## config.mk

```make
export PLATFORM = ihp-sg13g2
export DESIGN_NAME = alu_sequencer
export DESIGN_NICKNAME = d
export VERILOG_FILES = /design/src/rtl/alu_sequencer_pkg.sv /design/src/rtl/cmd_fifo.sv /design/src/rtl/alu_sequencer.sv
export SDC_FILE = /design/constraint.sdc
export NUM_CORES = 1
export LEC_CHECK = 0
export BUFFER_PORTS_ARGS = -buffer_cell sg13g2_buf_2
export CAP_MARGIN = 0
export CORE_MARGIN = 20
export CORE_UTILIZATION = 48
export DETAILED_ROUTE_END_ITERATION = 10
export GPL_TIMING_DRIVEN = 1
export PLACE_DENSITY = 0.73
export SYNTH_ARGS = -nofsm -noshare
export SYNTH_HDL_FRONTEND = slang
export SYNTH_SLANG_ARGS = --single-unit
```

## constraint.sdc

```tcl
create_clock -name clk -period 1.3 [get_ports clk]
set_clock_uncertainty 0.1 [all_clocks]
set_input_delay 0.195 -clock clk [delete_from_list [all_inputs] [get_ports clk]]
set_output_delay 0.195 -clock clk [all_outputs]
set_load 0.1 [all_outputs]
```

## src/rtl/alu_sequencer_pkg.sv

```systemverilog
// Shared types and widths for the ALU command sequencer.
// Latency: n/a (declarations only).
// Backpressure: n/a.
package alu_sequencer_pkg;

    localparam int OPND_W   = 8;                 // each ALU operand
    localparam int ALU_IN_W = 2 * OPND_W;        // packed {a, b} toward the ALU
    localparam int OP_W     = 2;                 // ALU opcode
    localparam int ENTRY_W  = OP_W + 2 * OPND_W; // one queued command (18 bits)

    typedef enum logic [2:0] {
        ST_IDLE,
        ST_ISSUE,
        ST_WAIT,
        ST_CAPTURE,
        ST_RESP
    } state_e;

    // Field order matches the FIFO entry layout {op, a, b}.
    typedef struct packed {
        logic [OP_W-1:0]   op;
        logic [OPND_W-1:0] a;
        logic [OPND_W-1:0] b;
    } cmd_t;

endpackage

```

## src/rtl/cmd_fifo.sv

```systemverilog
// Command queue: power-of-two depth FIFO with full/empty flags.
// Latency: an entry pushed on one edge is visible at rdata_o after that edge; no bypass.
// Backpressure: push ignored while full (even with a same-cycle pop); pop ignored while empty.
module cmd_fifo #(
    parameter int DEPTH = 4,
    parameter int WIDTH = 18
) (
    input  logic             clk,
    input  logic             rst_n,
    input  logic             push_i,
    input  logic [WIDTH-1:0] wdata_i,
    input  logic             pop_i,
    output logic [WIDTH-1:0] rdata_o,
    output logic             full_o,
    output logic             empty_o
);

    localparam int              AW       = $clog2(DEPTH);
    localparam logic [AW:0]     FULL_CNT = (AW + 1)'(DEPTH);

    logic [WIDTH-1:0] mem_q [DEPTH];
    logic [AW-1:0]    wr_ptr_q;
    logic [AW-1:0]    rd_ptr_q;
    logic [AW:0]      count_q;
    logic             do_push;
    logic             do_pop;

    // Flags come from the registered count, so a pop never frees space for a same-cycle push.
    assign full_o  = (count_q == FULL_CNT);
    assign empty_o = (count_q == '0);
    assign do_push = push_i && !full_o;
    assign do_pop  = pop_i && !empty_o;
    assign rdata_o = mem_q[rd_ptr_q];

    // Storage array: written only on an accepted push, no reset needed.
    always_ff @(posedge clk) begin
        if (do_push) begin
            mem_q[wr_ptr_q] <= wdata_i;
        end
    end

    // Pointers and occupancy; pointers wrap naturally because DEPTH is a power of two.
    always_ff @(posedge clk or negedge rst_n) begin
        if (!rst_n) begin
            wr_ptr_q <= '0;
            rd_ptr_q <= '0;
            count_q  <= '0;
        end else begin
            if (do_push) begin
                wr_ptr_q <= wr_ptr_q + 1'b1;
            end
            if (do_pop) begin
                rd_ptr_q <= rd_ptr_q + 1'b1;
            end
            case ({do_push, do_pop})
                2'b10:   count_q <= count_q + 1'b1;
                2'b01:   count_q <= count_q - 1'b1;
                default: count_q <= count_q;
            endcase
        end
    end

endmodule

```

## src/rtl/alu_sequencer.sv

```systemverilog
// Queues {op,a,b} commands and runs them one at a time through an external ALU.
// Latency: pop -> ISSUE(1) + WAIT(>=1, timeout bound) + CAPTURE(1) -> rsp_valid; one IDLE between ops.
// Backpressure: cmd_ready drops when the queue is full; RESP holds until rsp_ready.
module alu_sequencer
    import alu_sequencer_pkg::*;
#(
    parameter int FIFO_DEPTH     = 4,
    parameter int TIMEOUT_CYCLES = 64
) (
    input  logic                clk,
    input  logic                rst_n,
    input  logic                cmd_valid,
    output logic                cmd_ready,
    input  logic [OPND_W-1:0]   cmd_a,
    input  logic [OPND_W-1:0]   cmd_b,
    input  logic [OP_W-1:0]     cmd_op,
    output logic [ALU_IN_W-1:0] alu_in,
    output logic [OP_W-1:0]     alu_op,
    output logic                alu_valid,
    input  logic                alu_ready,
    input  logic [OPND_W-1:0]   alu_result,
    output logic                rsp_valid,
    input  logic                rsp_ready,
    output logic [OPND_W-1:0]   rsp_data,
    output logic [OP_W-1:0]     rsp_op,
    output logic                rsp_err,
    output logic                busy,
    output logic [7:0]          timeout_cnt
);

    localparam int                WCNT_W       = $clog2(TIMEOUT_CYCLES + 1);
    localparam logic [WCNT_W-1:0] TIMEOUT_LAST = WCNT_W'(TIMEOUT_CYCLES - 1);

    state_e              state_q;
    cmd_t                opnd_q;
    cmd_t                fifo_wdata;
    cmd_t                fifo_rdata;
    logic                fifo_full;
    logic                fifo_empty;
    logic                fifo_push;
    logic                fifo_pop;
    logic                ready_en_q;
    logic                alu_rdy_prev_q;
    logic                alu_done;
    logic                alu_valid_q;
    logic                rsp_valid_q;
    logic [OPND_W-1:0]   rsp_data_q;
    logic [OP_W-1:0]     rsp_op_q;
    logic                rsp_err_q;
    logic [WCNT_W-1:0]   wait_cnt_q;
    logic [7:0]          timeout_cnt_q;

    // ready_en_q keeps cmd_ready low during reset and until the first clock after release.
    assign cmd_ready  = ready_en_q && !fifo_full;
    assign fifo_push  = cmd_valid && cmd_ready;
    assign fifo_wdata = '{op: cmd_op, a: cmd_a, b: cmd_b};
    assign fifo_pop   = (state_q == ST_IDLE) && !fifo_empty;

    // Only a fresh 0->1 transition counts, so a ready level left over from the last op is ignored.
    assign alu_done = alu_ready && !alu_rdy_prev_q;

    // The operand register drives the ALU directly, so alu_in/alu_op stay put for the whole op.
    assign alu_in      = {opnd_q.a, opnd_q.b};
    assign alu_op      = opnd_q.op;
    assign alu_valid   = alu_valid_q;
    assign rsp_valid   = rsp_valid_q;
    assign rsp_data    = rsp_data_q;
    assign rsp_op      = rsp_op_q;
    assign rsp_err     = rsp_err_q;
    assign timeout_cnt = timeout_cnt_q;
    assign busy        = (state_q != ST_IDLE) || !fifo_empty;

    cmd_fifo #(
        .DEPTH (FIFO_DEPTH),
        .WIDTH (ENTRY_W)
    ) u_cmd_fifo (
        .clk     (clk),
        .rst_n   (rst_n),
        .push_i  (fifo_push),
        .wdata_i (fifo_wdata),
        .pop_i   (fifo_pop),
        .rdata_o (fifo_rdata),
        .full_o  (fifo_full),
        .empty_o (fifo_empty)
    );

    // Sequencer FSM with registered ALU/response outputs, wait timer and timeout counter.
    always_ff @(posedge clk or negedge rst_n) begin
        if (!rst_n) begin
            state_q        <= ST_IDLE;
            opnd_q         <= '0;
            ready_en_q     <= 1'b0;
            alu_rdy_prev_q <= 1'b0;
            alu_valid_q    <= 1'b0;
            rsp_valid_q    <= 1'b0;
            rsp_data_q     <= '0;
            rsp_op_q       <= '0;
            rsp_err_q      <= 1'b0;
            wait_cnt_q     <= '0;
            timeout_cnt_q  <= '0;
        end else begin
            ready_en_q     <= 1'b1;
            alu_rdy_prev_q <= alu_ready;
            case (state_q)
                ST_IDLE: begin
                    if (!fifo_empty) begin
                        opnd_q      <= fifo_rdata;
                        alu_valid_q <= 1'b1;
                        state_q     <= ST_ISSUE;
                    end
                end
                ST_ISSUE: begin
                    alu_valid_q <= 1'b0;
                    wait_cnt_q  <= '0;
                    state_q     <= ST_WAIT;
                end
                ST_WAIT: begin
                    if (alu_done) begin
                        state_q <= ST_CAPTURE;
                    end else if (wait_cnt_q == TIMEOUT_LAST) begin
                        // ALU never answered: report an error response carrying no data.
                        rsp_valid_q <= 1'b1;
                        rsp_data_q  <= '0;
                        rsp_op_q    <= opnd_q.op;
                        rsp_err_q   <= 1'b1;
                        if (timeout_cnt_q != 8'hFF) begin
                            timeout_cnt_q <= timeout_cnt_q + 1'b1;
                        end
                        state_q <= ST_RESP;
                    end else begin
                        wait_cnt_q <= wait_cnt_q + 1'b1;
                    end
                end
                ST_CAPTURE: begin
                    // The ALU result register has updated by now; take it on the way out.
                    rsp_valid_q <= 1'b1;
                    rsp_data_q  <= alu_result;
                    rsp_op_q    <= opnd_q.op;
                    rsp_err_q   <= 1'b0;
                    state_q     <= ST_RESP;
                end
                ST_RESP: begin
                    if (rsp_ready) begin
                        rsp_valid_q <= 1'b0;
                        state_q     <= ST_IDLE;
                    end
                end
                default: begin
                    alu_valid_q <= 1'b0;
                    rsp_valid_q <= 1'b0;
                    state_q     <= ST_IDLE;
                end
            endcase
        end
    end

endmodule
```

## ihp-sg13g2_excerpts/config.mk

```make
# Excerpt of ihp-sg13g2/config.mk
# The design's config.mk overrides what is set with ?=.
export DONT_USE_CELLS += \
sg13g2_lgcp_1 \
sg13g2_sighold \
sg13g2_slgcp_1 \
sg13g2_dfrbp_2
export IO_PLACER_V ?= Metal2
export IO_PLACER_H ?= Metal3
export CORE_MARGIN ?= 17.5
export PLACE_DENSITY ?= 0.65
export MIN_ROUTING_LAYER    ?= Metal2
export MAX_ROUTING_LAYER    ?= Metal5
```

## ihp-sg13g2_excerpts/tech.lef

```lef
# Excerpt of ihp-sg13g2/lef/sg13g2_tech.lef
LAYER Metal2
  TYPE ROUTING ;
  DIRECTION VERTICAL ;
  PITCH 0.48 ;
  WIDTH 0.20 ;
END Metal2
LAYER Metal3
  TYPE ROUTING ;
  DIRECTION HORIZONTAL ;
  PITCH 0.42 ;
  WIDTH 0.20 ;
END Metal3
LAYER Metal4
  TYPE ROUTING ;
  DIRECTION VERTICAL ;
  PITCH 0.48 ;
  WIDTH 0.20 ;
END Metal4
LAYER Metal5
  TYPE ROUTING ;
  DIRECTION HORIZONTAL ;
  PITCH 0.42 ;
  WIDTH 0.20 ;
END Metal5
# Excerpt of ihp-sg13g2/lef/sg13g2_stdcell.lef
SITE CoreSite
  CLASS CORE ;
  SIZE 0.48 BY 3.78 ;
END CoreSite
```

## ihp-sg13g2_excerpts/setRC.tcl

```tcl
# Excerpt of ihp-sg13g2/setRC.tcl
# Resistance in kohm and capacitance in pF, per um of wire. Final timing uses extracted values instead.
set_layer_rc -layer Metal2 -resistance 2.53519E-03 -capacitance 1.69121E-04
set_layer_rc -layer Metal3 -resistance 1.54329E-03 -capacitance 1.82832E-04
set_layer_rc -layer Metal4 -resistance 6.31424E-04 -capacitance 1.66454E-04
set_layer_rc -layer Metal5 -resistance 6.84051E-04 -capacitance 8.57431E-05
set_wire_rc -signal -resistance 2.07259E-03 -capacitance 1.73072E-04
set_wire_rc -clock -resistance 2.48603E-03 -capacitance 1.44812E-04
```

## ihp-sg13g2_excerpts/cells.lib

```liberty
/* Parts of the Liberty data used for synthesis and timing (excerpt, values as in the source). It
   holds, for a selection of cell families, the type with the most instances after synthesis (run
   1). It also covers part of the worst setup path after layout (run 1). Delay tables are given for
   some arcs of that path. Other cells, attributes and tables are omitted. */
/* ihp-sg13g2/lib/sg13g2_stdcell_typ_1p20V_25C.lib */
library (sg13g2_stdcell_typ_1p20V_25C) {
  delay_model : table_lookup;
  capacitive_load_unit (1,pf);
  leakage_power_unit : "1pW";
  time_unit : "1ns";
  voltage_unit : "1V";
  input_threshold_pct_fall : 50;
  input_threshold_pct_rise : 50;
  nom_temperature : 25;
  nom_voltage : 1.2;
  output_threshold_pct_fall : 50;
  output_threshold_pct_rise : 50;
  slew_lower_threshold_pct_fall : 20;
  slew_lower_threshold_pct_rise : 20;
  slew_upper_threshold_pct_fall : 80;
  slew_upper_threshold_pct_rise : 80;
  operating_conditions (sg13g2_stdcell_typ_1p20V_25C) {
    process : 1;
    temperature : 25;
    voltage : 1.2;
  }
  lu_table_template (TIMING_DELAY_7x7ds1) {
    variable_1 : input_net_transition;
    variable_2 : total_output_net_capacitance;
  }
  cell (sg13g2_a21oi_1) {
    area : 9.072;
    cell_leakage_power : 114.477;
    pin (Y) {
      direction : "output";
      function : "!((A1*A2)+B1)";
      max_capacitance : 0.3;
    }
    pin (A1) {
      direction : "input";
      capacitance : 0.00301392;
    }
    pin (A2) {
      direction : "input";
      capacitance : 0.00304949;
    }
    pin (B1) {
      direction : "input";
      capacitance : 0.00287829;
    }
  }
  cell (sg13g2_dfrbpq_1) {
    area : 48.9888;
    cell_leakage_power : 510.516;
    pin (Q) {
      direction : "output";
      function : "IQ";
      max_capacitance : 0.3;
    }
    pin (CLK) {
      direction : "input";
      capacitance : 0.00276968;
    }
    pin (D) {
      direction : "input";
      capacitance : 0.00141962;
    }
    pin (RESET_B) {
      direction : "input";
      capacitance : 0.00508666;
    }
    ff (IQ,IQN) {
      clear : "RESET_B'";
      clocked_on : "CLK";
      next_state : "D";
    }
  }
  cell (sg13g2_dfrbpq_2) {
    area : 50.8032;
    pin (Q) {
      direction : "output";
      function : "IQ";
      max_capacitance : 0.6;
      timing () {
        related_pin : "CLK";
        timing_sense : non_unate;
        timing_type : rising_edge;
        cell_fall (TIMING_DELAY_7x7ds1) {
          index_1 ("0.0186, 0.0966, 0.174, 0.3294, 0.6408, 1.263, 2.5074");
          index_2 ("0.001, 0.0468, 0.078, 0.1296, 0.216, 0.36, 0.6");
          values ( \
            "0.166796, 0.229169, 0.264228, 0.321604, 0.417295, 0.576601, 0.841756", \
            "0.204373, 0.266674, 0.301771, 0.359087, 0.454836, 0.614001, 0.879566", \
            "0.229688, 0.291984, 0.327085, 0.384473, 0.480137, 0.639458, 0.904642", \
            "0.266348, 0.328652, 0.363775, 0.42114, 0.516847, 0.676008, 0.941281", \
            "0.317347, 0.379652, 0.414753, 0.472102, 0.567793, 0.727, 0.992259", \
            "0.386113, 0.448498, 0.483598, 0.540978, 0.636648, 0.795895, 1.06114", \
            "0.47277, 0.535037, 0.570129, 0.627507, 0.723248, 0.882508, 1.14765" \
          );
        }
      }
    }
    pin (CLK) {
      direction : "input";
      capacitance : 0.00277906;
    }
    pin (D) {
      direction : "input";
      capacitance : 0.00142328;
    }
    pin (RESET_B) {
      direction : "input";
      capacitance : 0.00513072;
    }
    ff (IQ,IQN) {
      clear : "RESET_B'";
      clocked_on : "CLK";
      next_state : "D";
    }
  }
  cell (sg13g2_mux2_1) {
    area : 18.144;
    cell_leakage_power : 246.339;
    pin (X) {
      direction : "output";
      function : "(!S*A0)+(S*A1)";
      max_capacitance : 0.3;
    }
    pin (A0) {
      direction : "input";
      capacitance : 0.00278055;
    }
    pin (A1) {
      direction : "input";
      capacitance : 0.00288461;
    }
    pin (S) {
      direction : "input";
      capacitance : 0.00505031;
    }
  }
  cell (sg13g2_nand2_1) {
    area : 7.2576;
    cell_leakage_power : 81.2456;
    pin (Y) {
      direction : "output";
      function : "!(A*B)";
      max_capacitance : 0.3;
    }
    pin (A) {
      direction : "input";
      capacitance : 0.00288593;
    }
    pin (B) {
      direction : "input";
      capacitance : 0.00297812;
    }
  }
  cell (sg13g2_nand2_2) {
    area : 10.8864;
    pin (Y) {
      direction : "output";
      function : "!(A*B)";
      max_capacitance : 0.6;
      timing () {
        related_pin : "A";
        timing_sense : negative_unate;
        timing_type : combinational;
        cell_fall (TIMING_DELAY_7x7ds1) {
          index_1 ("0.0186, 0.0966, 0.174, 0.3294, 0.6408, 1.263, 2.5074");
          index_2 ("0.001, 0.0468, 0.078, 0.1296, 0.216, 0.36, 0.6");
          values ( \
            "0.027759, 0.128487, 0.194985, 0.3049, 0.488909, 0.795165, 1.30555", \
            "0.0486642, 0.169885, 0.237191, 0.347275, 0.531201, 0.837848, 1.34838", \
            "0.0604594, 0.205843, 0.277278, 0.388975, 0.572965, 0.879277, 1.39052", \
            "0.0763355, 0.262417, 0.345925, 0.467489, 0.655471, 0.962134, 1.4726", \
            "0.099341, 0.346731, 0.452737, 0.598365, 0.809961, 1.12933, 1.64114", \
            "0.131764, 0.467953, 0.607116, 0.796369, 1.05556, 1.42464, 1.97195", \
            "0.178595, 0.631576, 0.82412, 1.07624, 1.41814, 1.88283, 2.53313" \
          );
        }
      }
    }
    pin (A) {
      direction : "input";
      capacitance : 0.00559162;
    }
    pin (B) {
      direction : "input";
      capacitance : 0.00571313;
    }
  }
  cell (sg13g2_nor2_1) {
    area : 7.2576;
    cell_leakage_power : 82.9235;
    pin (Y) {
      direction : "output";
      function : "!(A+B)";
      max_capacitance : 0.3;
    }
    pin (A) {
      direction : "input";
      capacitance : 0.00304068;
    }
    pin (B) {
      direction : "input";
      capacitance : 0.00291906;
    }
  }
  cell (sg13g2_nor3_2) {
    area : 16.3296;
    pin (Y) {
      direction : "output";
      function : "!(A+B+C)";
      max_capacitance : 0.6;
      timing () {
        related_pin : "A";
        timing_sense : negative_unate;
        timing_type : combinational;
        cell_rise (TIMING_DELAY_7x7ds1) {
          index_1 ("0.0186, 0.0966, 0.174, 0.3294, 0.6408, 1.263, 2.5074");
          index_2 ("0.001, 0.0468, 0.078, 0.1296, 0.216, 0.36, 0.6");
          values ( \
            "0.0698204, 0.274513, 0.411829, 0.638429, 1.01783, 1.65016, 2.70379", \
            "0.0948904, 0.301871, 0.439684, 0.66699, 1.04692, 1.67923, 2.73304", \
            "0.109775, 0.323608, 0.461461, 0.688967, 1.06903, 1.70201, 2.75691", \
            "0.128533, 0.362803, 0.502901, 0.731004, 1.11134, 1.74478, 2.79978", \
            "0.149125, 0.428172, 0.57874, 0.814054, 1.19694, 1.83053, 2.88534", \
            "0.168562, 0.527175, 0.698296, 0.957682, 1.35908, 2.00138, 3.05584", \
            "0.199321, 0.666973, 0.881741, 1.18385, 1.63132, 2.31513, 3.39595" \
          );
        }
      }
    }
    pin (A) {
      direction : "input";
      capacitance : 0.00575969;
    }
    pin (B) {
      direction : "input";
      capacitance : 0.0057518;
    }
    pin (C) {
      direction : "input";
      capacitance : 0.00557185;
    }
  }
}
```

# Cells and area after synthesis (run 1), for the excerpt's cell types
# lib_cell count total_area_um2
set synth_cells_by_type {}
lappend synth_cells_by_type {dfrbpq_1 130 6368.5}
lappend synth_cells_by_type {mux2_1 92 1669.2}
lappend synth_cells_by_type {nand2_1 16 116.1}
lappend synth_cells_by_type {nor2_1 15 108.9}
lappend synth_cells_by_type {a21oi_1 12 108.9}
lappend synth_cells_by_type {nor3_2 1 16.3}
lappend synth_cells_by_type {nand2_2 1 10.9}
lappend synth_cells_by_type {{types not in the excerpt (24)} 145 1986.7}
lappend synth_cells_by_type {total 412 10385.5}

# Cell delays on the worst setup path of the routed design (run 1)
# Extracted parasitics: loads include the wires, and delays are computed at the effective capacitance, not at the whole load.
dict set report layout_path_start {
  path_type {reg2out}
  launch_clk_at_ns 0.3632
}
# lib_cell arc edges input_wire_delay_ns in_slew_ns load_pF arc_delay_ns t_out_ns
set layout_path_arcs {}
lappend layout_path_arcs {dfrbpq_2 {CLK -> Q} {rise -> fall} 0.0000 0.0225 0.0151 0.1878 0.5511}
lappend layout_path_arcs {buf_8 {A -> X} {fall -> fall} 0.0002 0.0361 0.0306 0.0817 0.6330}
lappend layout_path_arcs {nor3_2 {A -> Y} {fall -> rise} 0.0001 0.0268 0.0101 0.1133 0.7464}
lappend layout_path_arcs {nand2_2 {A -> Y} {rise -> fall} 0.0001 0.0964 0.0196 0.0975 0.8440}
lappend layout_path_arcs {buf_8 {A -> X} {fall -> fall} 0.0008 0.0792 0.1077 0.1280 0.9727}
dict set report layout_path_end {
  t_arrival_ns 0.9756
  t_required_ns 1.0050
  slack_ns 0.0294
}

==> results of run 1 <==
-- kinds of logic (layout without fill, tap and decap cells) --
| family | Yosys count | after routing | synth area share |
|---|---|---|---|
| AO/OA/AOI/OAI | 38 | 38 | 0.0377 |
| XOR/XNOR | 11 | 11 | 0.0154 |
| buffers and inverters | 36 | 238 | 0.0299 |
| flip-flops | 130 | 130 | 0.613 |
| multiplexers | 110 | 110 | 0.227 |
| other | 1 | 73 | 0.000699 |
| AND/OR/NAND/NOR | 86 | 86 | 0.0763 |
-- power by group through the flow --
stage               Combinational, mW  Sequential [mW]  Clock (mW)
global route                     5.93             8.69        5.33
CTS                              5.48             8.56        5.14
finish                           5.62             8.54        5.10
global placement                 5.22             8.52           0
floorplan                        2.89             9.78           0
detailed placement               5.31             8.58           0
-- metrics by stage --
stage	util	power, mW
detailed placement	0.559	13.9
CTS	0.658	19.2
finish	0.668	19.3
global route	0.668	20.0
floorplan	-	12.7
global placement	0.559	13.7
-- sequential cells by signal (all words and copies together) (netlist names) --
signal,cells
alu_valid,1
rsp_op,2
u_cmd_fifo.count_q,3
wait_cnt_q,7
rsp_err,1
alu_op,2
state_q,3
rsp_data,8
u_cmd_fifo.mem_q,72
rsp_valid,1
alu_rdy_prev_q,1
timeout_cnt,8
alu_in,16
u_cmd_fifo.rd_ptr_q,2
u_cmd_fifo.wr_ptr_q,2
ready_en_q,1
-- synth_stat cells, types with 2 or more instances --
master,instances,area [um^2]
dfrbpq_1,130,6370
mux2_1,92,1670
mux4_1,18,686
nand2_1,16,116
nor2_1,15,109
a21oi_1,12,109
buf_2,12,109
o21ai_1,12,109
and2_1,11,99.8
a21o_1,10,127
inv_1,10,54.4
nor3_1,10,90.7
buf_1,9,65.3
nand3_1,9,81.6
nor2b_1,7,63.5
xnor2_1,6,87.1
xor2_1,5,72.6
buf_4,4,58.1
nand3b_1,4,50.8
nand4_1,4,43.5
a22oi_1,3,32.5
nand2b_1,3,27.2
nor4_2,2,43.5
-- worst paths after layout --
check / start / to / slack, ns
worst max-delay path: u_cmd_fifo.count_q[0] / busy / 0.03
worst min register to register: timeout_cnt[2] / timeout_cnt[2] / 0.18
worst max register to register: state_q[2] / wait_cnt_q[5] / 0.05
max in group asynchronous: rst_n / rsp_data[5] / 0.32
min in group asynchronous: rst_n / timeout_cnt[2] / 0.35
worst min-delay path: cmd_valid / u_cmd_fifo.wr_ptr_q[1] / 0.11
-- worst max-delay path, stage by stage (launching register included) --
cell and delay [ns]:
dfrbpq_2 0.19, buf_8 0.08, nor3_2 0.11, nand2_2 0.10, buf_8 0.13
-- area by class of cell --
type	count	share of cell area
repair buffers	176	0.131
multi-input cells	245	0.265
inverters	10	0.00386
clock buffers	50	0.107
clock inverters	2	0.000773
flip-flops and latches	130	0.454
tie cells	73	0.0376
-- timing repair --
| item | 4_1_cts | 5_1_grt |
|---|---|---|
| endpoints found under the setup margin | 10 | 44 |
| endpoints found under the hold margin | 85 | 0 |
| pin swaps | 5 | 4 |
| gates cloned | 0 | 0 |
| hold buffers | 31 | 0 |
| setup buffers | 3 | 13 |
| gates resized for setup | 9 | 23 |
-- routing by layer --
| layer | share of wire | global-route usage | vias to the layer above | wire, um |
|---|---|---|---|---|
| Metal1 | - | - | 2078 | - |
| Metal2 | 0.57 | 0.187 | 1753 | 10400 |
| Metal3 | 0.42 | 0.106 | 43 | 7600 |
| Metal4 | 0.015 | 0 | 0 | 274 |
| Metal5 | 0 | 0 | - | 0 |
==> metrics.md, run 1 <==
| Metric | Value |
|---|---|
| Critical Path End Type | `output port` |
| Crit path arrival time | `0.98 ns` |
| Fmax achieved | `0.787 GHz` |
| Port bufs | `71` |
| Fill cells | `924` |
| Vias in the first global route | `between 4000 and 5000` |
| DRC | `0` |
| Violated checks | `fanout limit` |
| Finish-stage setup viols | `0` |
| Fin Hold WS | `0.107 ns` |
| Period utilization | `0.977` |
| Final setup margin | `roughly 0.029 ns` |
| WS Path Type | `reg2out` |
| Status | `complete, but fails checks` |
| Pre-CTS WS | `-0.0418 ns` |
| Total grt overflow | `0` |
| Final GP Congestion | `0.489` |
| Synth Warn # | `1` |
| Die H | `187 um` |
| Slew margin rel. | `0.898` |
| Post-Syn Instances | `412` |
| CP Launch Type | `register` |
| Worst-margin pin slew | `0.256 ns` |
| Max clock buf depth | `3` |
| Combinational Power Share | `0.292` |
| Core Area | `0.0211 mm^2` |
| IO Pins | `72` |
| Yosys reg bits | `130` |
| Worst skew pair latency | `around 0.37 ns` |
| Initial antenna violation count | `0` |
| Setup TNS | `0 ns` |
| Global-route wire length before repair | `roughly 28 mm` |
| Diode count | `0` |
| Vias per cell | `5.65` |
| Pwr dens | `1370 mW/mm^2` |
| Non-Filler Instances | `686` |
| Post-synthesis area per instance | `25.2 um^2` |
| Max-fanout violation count | `1` |
| H-tree levels | `5` |
| Synth unique cells | `31` |
| Ys flop type | `dfrbpq_1` |
| Commonest non-fill, non-tap cells in the layout | `dfrbpq_1, mux2_1, buf_2, tiehi, buf_1` |
| Post-Route WL | `18.3 mm` |
| CTS Sinks | `130` |
| CTS root buffer | `buf_8` |
| Synthesis-to-finish area growth | `35.6%` |
| Hold Crit Class | `in2reg` |
| Post-Syn Area | `between 0.01 and 0.015 mm^2` |
| Worst-path clk slew | `around 0.02 ns` |
| Sw power | `roughly 5.1 mW` |
| TritonCTS clock tree | `done` |
| Antenna violation net count after detailed routing | `0` |
| DR pass1 iterations | `4` |
| VDD IR max | `20.3 mV` |
| DRT iter0 DRCs | `around 110` |
| DPL Wire Length | `around 13 mm` |
| Switch share | `0.267` |
| Clock power share | `0.265` |
| Unrepaired setup endpoints after global routing | `true` |
| Via count | `approximately 3900` |
| Reg power frac | `0.443` |
| Nets@finish | `716` |
| Row count | `38` |
| Post-place instance area | `0.0118 mm^2` |
| Routed WL per cell | `26.7 um` |
| Hold path cells | `5` |
| Tap cells | `0` |
| Max_cap viols | `0` |
| Pins Over Slew Limit | `0` |
| Data required, critical path | `1.00 ns` |
| Chip width | `187 um` |
| Initial Util | `0.492` |
| Cell area after layout | `0.0141 mm^2` |
| CTS buffer count | `49` |
| Placed Cells | `587` |
| Leakage power | `564 nW` |
| Sequential area share after synthesis | `0.613` |
| Final hold vios | `0` |
| Seq. cell area | `~0.0064 mm^2` |
| Fin crit period | `1.27 ns` |
| Ratio of cells with drive above 1 in the final layout | `0.249` |
| Crit path max fanout | `7` |
| Commonest non-fill, non-tap cell in the layout | `dfrbpq_1` |
| Largest net degree at the start of global routing | `17` |
| Reg2reg path depth | `6` |
| Gr usage total | `0.0708` |
| Die Area | `0.0350 mm^2` |
| P_int | `14.1 mW` |
| Footprint of the multi-input gates | `approximately 0.0037 mm^2` |
Power figures use the tool's default switching activity.
==> run 2, diff against run 1 <==
--- a/config.mk
+++ b/config.mk
@@ -12,6 +12,7 @@
 export DETAILED_ROUTE_END_ITERATION = 10
 export GPL_TIMING_DRIVEN = 1
 export PLACE_DENSITY = 0.73
+export RECOVER_POWER = 100
 export SYNTH_ARGS = -nofsm -noshare
 export SYNTH_HDL_FRONTEND = slang
 export SYNTH_SLANG_ARGS = --single-unit
==> run 2 against run 1 <==
The flow still finishes with violations (fanout limit). Non-clock buffer count is the same. Wire length is essentially flat. Worst setup slack is the same. Global-route usage is the same. Sequential share of layout area is essentially flat. Power is essentially flat. Via count is essentially flat. Maximum frequency is the same. Register-to-register slack is essentially flat. Combinational power is essentially flat. Critical path depth is the same.
==> metrics.md, run 2 (synthesis results as in run 1) <==
| Metric | Value |
|---|---|
| Pins Over Slew Limit | `0` |
| Gr usage total | `0.0708` |
| Max_cap viols | `0` |
| Worst-path clk slew | `approximately 0.02 ns` |
| Initial antenna violation count | `0` |
| Chip width | `about 190 um` |
| Core Area | `0.0211 mm^2` |
| Slew margin rel. | `0.898` |
| TritonCTS clock tree | `done` |
| Worst skew pair latency | `0.37 ns` |
| Global-route wire length before repair | `27.9 mm` |
| H-tree levels | `5` |
| Die H | `roughly 190 um` |
| Critical Path End Type | `output port` |
| Via count | `3873` |
| Period utilization | `0.977` |
| Reg with most FFs | `u_cmd_fifo.mem_q` |
| Fin Hold WS | `0.107 ns` |
| Reg-to-Reg End | `wait_cnt_q[5]` |
| Unrepaired setup endpoints after global routing | `true` |
| DR pass1 iterations | `4` |
| Total design power | `19.3 mW` |
| Fmax achieved | `0.787 GHz` |
| Commonest non-fill, non-tap cells in the layout | `dfrbpq_1, mux2_1, buf_2, tiehi, buf_1` |
| Crit path arrival time | `0.98 ns` |
| Antenna violation net count after detailed routing | `0` |
| Status | `complete, but fails checks` |
| Die Area | `0.0350 mm^2` |
| Post-Route WL | `18.3 mm` |
| CTS Sinks | `130` |
| Pwr dens | `1370 mW/mm^2` |
| Routed WL per cell | `between 20 and 30 um` |
| Port bufs | `71` |
| Max-fanout violation count | `1` |
| DRC | `0` |
| Synthesis-to-finish area growth | `35.6%` |
| IO Pins | `slightly above 70` |
| Leakage power | `565 nW` |
| Ratio of cells with drive above 1 in the final layout | `0.246` |
| DRT iter0 DRCs | `113` |
| Cell area after layout | `0.0141 mm^2` |
| Non-Filler Instances | `~690` |
| Nets@finish | `~700` |
| Final GP Congestion | `around 0.49` |
| Worst-margin pin slew | `0.256 ns` |
| Tap cells | `0` |
| Finish-stage setup viols | `0` |
| Hold Crit Class | `in2reg` |
| Post-place instance area | `0.0118 mm^2` |
| Crit path max fanout | `7` |
| Violated checks | `fanout limit` |
| Reg2reg setup slack | `~0.05 ns` |
| Total grt overflow | `0` |
| VDD IR max | `~20 mV` |
| Max reg flops | `72` |
| Fin util | `0.667` |
| End point of the critical path | `busy` |
| Row count | `38` |
| Max clock buf depth | `3` |
| Diode count | `0` |
| Commonest non-fill, non-tap cell in the layout | `dfrbpq_1` |
| Data required, critical path | `1.00 ns` |
| Reg-to-Reg Start | `state_q[2]` |
| Largest net degree at the start of global routing | `17` |
| CP Launch Type | `register` |
| CTS root buffer | `buf_8` |
| Initial Util | `0.492` |
| DPL Wire Length | `12.9 mm` |
| Setup crit start | `u_cmd_fifo.count_q[0]` |
| Fin crit period | `1.27 ns` |
| Reg2reg path depth | `6` |
| Final hold vios | `0` |
| Vias in the first global route | `slightly above 4000` |
| CTS buffer count | `roughly 50` |
| WS Path Type | `reg2out` |
| Placed Cells | `587` |
| Vias per cell | `~5.6` |
-- run 2: changes by cell type in the layout (fill, tap and decap cells not counted) --
cell	change
buf_2	-1
buf_1	+2
buf_4	-1
-- run 2: timing repair --
action,CTS,global route
setup buffers,3,13
gates resized for setup,9,23
hold buffers,31,0
endpoints found under the hold margin,85,0
pin swaps,5,4
setup endpoints to repair,10,44
-- run 2: area by class of cell --
cell class	instances	area (um^2)
clock buffers	50	1510
clock inverters	2	10.9
fillers	924	7020
inverters	10	54.4
multi-input cells	245	3740
flip-flops and latches	130	6390
tie cells	73	530
repair buffers	176	1840
-- run 2: power breakdown --
| part | switching, mW | total (mW) | internal [mW] |
|---|---|---|---|
| Sequential | 0.662 | 8.54 | 7.88 |
| Combinational | 3.03 | 5.62 | 2.59 |
| Clock | 1.45 | 5.10 | 3.65 |
-- run 2: routing by layer --
layer	vias to the layer above	track usage	wire length (um)
Metal5	-	0	0
Metal4	0	0	279
Metal3	45	0.106	7600
Metal2	1751	0.187	10400
Metal1	2077	-	-
-- run 2: worst min path at each step --
stage	start	end	slack [ns]	cells past startpoint
floorplan	alu_ready	alu_rdy_prev_q	0.13	0
global placement	timeout_cnt[5]	timeout_cnt[5]	0.17	1
detailed placement	timeout_cnt[2]	timeout_cnt[2]	0.18	1
CTS	cmd_valid	u_cmd_fifo.wr_ptr_q[1]	0.07	5
global route	cmd_valid	u_cmd_fifo.wr_ptr_q[1]	0.14	5
finish	cmd_valid	u_cmd_fifo.wr_ptr_q[1]	0.11	5
-- run 2: per-stage QoR --
stage / TNS, ns / worst slack (ns)
after detailed placement: -0.793 / -0.0418
after floorplan: 0 / 0.00436
after global routing: -0.0643 / -0.0516
after CTS: 0 / 0.000853
final: 0 / 0.0294
after global placement: 0 / 0.00756
-- run 2: critical path, stage by stage (launching register included) --
cell      delay, ns
dfrbpq_2       0.19
buf_8          0.08
nor3_2         0.11
nand2_2        0.10
buf_8          0.13
==> run 3, diff against run 2 <==
--- a/config.mk
+++ b/config.mk
@@ -8,10 +8,10 @@
 export BUFFER_PORTS_ARGS = -buffer_cell sg13g2_buf_2
 export CAP_MARGIN = 0
 export CORE_MARGIN = 20
-export CORE_UTILIZATION = 48
+export CORE_UTILIZATION = 52
 export DETAILED_ROUTE_END_ITERATION = 10
 export GPL_TIMING_DRIVEN = 1
-export PLACE_DENSITY = 0.73
+export PLACE_DENSITY = 0.78
 export RECOVER_POWER = 100
 export SYNTH_ARGS = -nofsm -noshare
 export SYNTH_HDL_FRONTEND = slang
==> run 3 against run 2 <==
Critical path type is now reg2reg. Die area fell by 6.1%. Sequential power barely moved. Cell count did not move. The flow finishes with violations (fanout limit, setup timing). Via count rose by 3.0%. Register-to-register slack got worse by 0.10 ns. Combinational power barely moved. Sequential cell count did not move. First-iteration DRC count rose by 55%.
==> metrics.md, run 3 (synthesis results as in run 1) <==
| Metric | Value |
|---|---|
| Total grt overflow | `0` |
| Commonest non-fill, non-tap cell in the layout | `dfrbpq_1` |
| Worst-margin pin slew | `between 0.2 and 0.3 ns` |
| Slew margin rel. | `0.892` |
| Largest net degree at the start of global routing | `17` |
| Die H | `around 180 um` |
| CP cell instances | `nand4_1 > buf_2 > or3_1 > o21ai_1 > nand3_1 > buf_2 > mux2_1` |
| Gr usage total | `0.0761` |
| Max reg flops | `72` |
| Pwr dens | `1370 mW/mm^2` |
| Synthesis-to-finish area growth | `35.6%` |
| Final setup margin | `-0.0536 ns` |
| DPL Wire Length | `approximately 13 mm` |
| CTS buffer count | `just under 50` |
| Metal3 wire len | `7.95 mm` |
| Core Area | `0.0192 mm^2` |
| Fin Hold WS | `0.0538 ns` |
| WS Path Type | `reg2reg` |
| Via count | `~4000` |
| Antenna violation net count after detailed routing | `0` |
| Nets@finish | `716` |
| Vias per cell | `about 5.8` |
| Fin crit period | `1.35 ns` |
| Unrepaired setup endpoints after global routing | `true` |
| Worst skew pair latency | `0.36 ns` |
| Chip width | `approximately 180 um` |
| Reg2reg path depth | `7` |
| Tap cells | `0` |
| Hold EP | `u_cmd_fifo.wr_ptr_q[1]` |
| DRT iter0 DRCs | `175` |
| Initial Util | `0.541` |
| Period utilization | `1.04` |
| Initial antenna violation count | `0` |
| Final GP Congestion | `~0.52` |
| Post-Route WL | `18.5 mm` |
| Max_cap viols | `0` |
| Worst-path clk slew | `around 0.02 ns` |
| Row count | `36` |
| Reg-to-Reg End | `rsp_op[1]` |
| Reg-to-Reg Start | `wait_cnt_q[1]` |
| DRC | `0` |
| Metal2 WL | `between 10 and 15 mm` |
| IO Pins | `72` |
| VDD IR max | `11.6 mV` |
| TritonCTS clock tree | `done` |
| CP Launch Type | `register` |
| Crit path arrival time | `1.50 ns` |
| CP most frequent cell | `buf_2` |
| Worst path slowest cell | `dfrbpq_1` |
| Data required, critical path | `1.44 ns` |
| Cell area after layout | `around 0.014 mm^2` |
| DR pass1 iterations | `4` |
| Die Area | `0.0329 mm^2` |
| Vias in the first global route | `4259` |
| Commonest non-fill, non-tap cells in the layout | `dfrbpq_1, mux2_1, buf_2, tiehi, buf_1` |
| Fill cells | `734` |
| Max-fanout violation count | `1` |
| Pins Over Slew Limit | `0` |
| Hold path cells | `5` |
| Levels on crit path | `7` |
| Status | `complete, but fails checks` |
| Global-route wire length before repair | `29.0 mm` |
| Diode count | `0` |
| Ratio of cells with drive above 1 in the final layout | `0.249` |
| H-tree levels | `5` |
| Top metal layer carrying routed signals | `Metal4` |
| Post-place instance area | `0.0118 mm^2` |
| Port bufs | `71` |
| Reg2reg setup slack | `-0.05 ns` |
| Top delay family on crit path | `simple AND/OR/NAND/NOR gates` |
| Final hold vios | `0` |
| Finish-stage setup viols | `10` |
| Violated checks | `fanout limit, setup timing` |
| Fmax achieved | `0.739 GHz` |
| Hold_sp | `cmd_valid` |
| CTS root buffer | `buf_8` |
| Leakage power | `456 nW` |
| Hold Crit Class | `in2reg` |
| Routed WL per cell | `around 27 um` |
| Crit path buffers/inverters | `2` |
| Max clock buf depth | `3` |
| CTS Sinks | `130` |
| Metal4 WL post-DR | `243 um` |
| Critical Path End Type | `register` |
| Reg with most FFs | `u_cmd_fifo.mem_q` |
| Delay of the slowest cell on the worst path | `0.18 ns` |
| Crit path max fanout | `3` |
-- run 3: cell count changes in the layout (fill, tap and decap cells not counted), sizes merged --
cell / delta
dlygate4sd3: -2
buf: +2
-- run 3: area by class of cell --
type                       instances  area [um^2]  area share
multi-input combinational        245         3750       0.266
clock buffer                      50         1510       0.107
inverter                          10         54.4     0.00387
clock inverter                     2         10.9    0.000773
tie                               73          530      0.0376
timing repair buffer             176         1830       0.130
sequential                       130         6390       0.454
-- run 3: metal layers --
layer | track usage | up-vias
Metal5 | 0 | -
Metal3 | 0.116 | 57
Metal1 | - | 2069
Metal2 | 0.198 | 1865
Metal4 | 0 | 0
-- run 3: worst max path at each step --
stage,startpoint,to,slack [ns]
6_report,wait_cnt_q[1],rsp_op[1],-0.05
3_3_place_gp,cmd_valid,u_cmd_fifo.mem_q[2][1],0.02
5_1_grt,wait_cnt_q[2],rsp_data[5],-0.11
2_1_floorplan,wait_cnt_q[1],rsp_data[0],0.004
4_1_cts,u_cmd_fifo.count_q[1],busy,-0.002
3_5_place_dp,cmd_valid,u_cmd_fifo.mem_q[2][1],-0.004
-- run 3: worst reg2reg max path, stage by stage, from the launching register on --
cell,delay (ns)
dfrbpq_1,0.18
nand4_1,0.12
buf_2,0.12
or3_1,0.15
o21ai_1,0.13
nand3_1,0.18
buf_2,0.13
mux2_1,0.13
-- run 3: repair_timing --
action                                 in CTS  in global routing
gates resized for setup                    12                 19
endpoints found under the hold margin      85                  0
setup endpoints to repair                  12                 58
setup buffers                               7                 13
pin swaps                                   5                  9
hold buffers                               29                  0
-- run 3: metrics by stage --
step | power (mW) | util | TNS, ns | instances | worst slack [ns]
finish | 19.2 | 0.733 | -0.462 | 686 | -0.0536
global route | 20.0 | 0.733 | -1.30 | 686 | -0.115
CTS | 19.2 | 0.724 | -0.00196 | 673 | -0.00196
detailed placement | 13.9 | 0.615 | -0.00851 | 585 | -0.00388
global placement | 13.7 | 0.615 | 0 | 585 | 0.0197
floorplan | 12.7 | - | 0 | 484 | 0.00436
-- run 3: where the power goes --
part / internal, mW / switching [mW]
Combinational: 2.55 / 3.04
Sequential: 7.87 / 0.679
Clock: 3.65 / 1.44
Total: 14.1 / 5.16
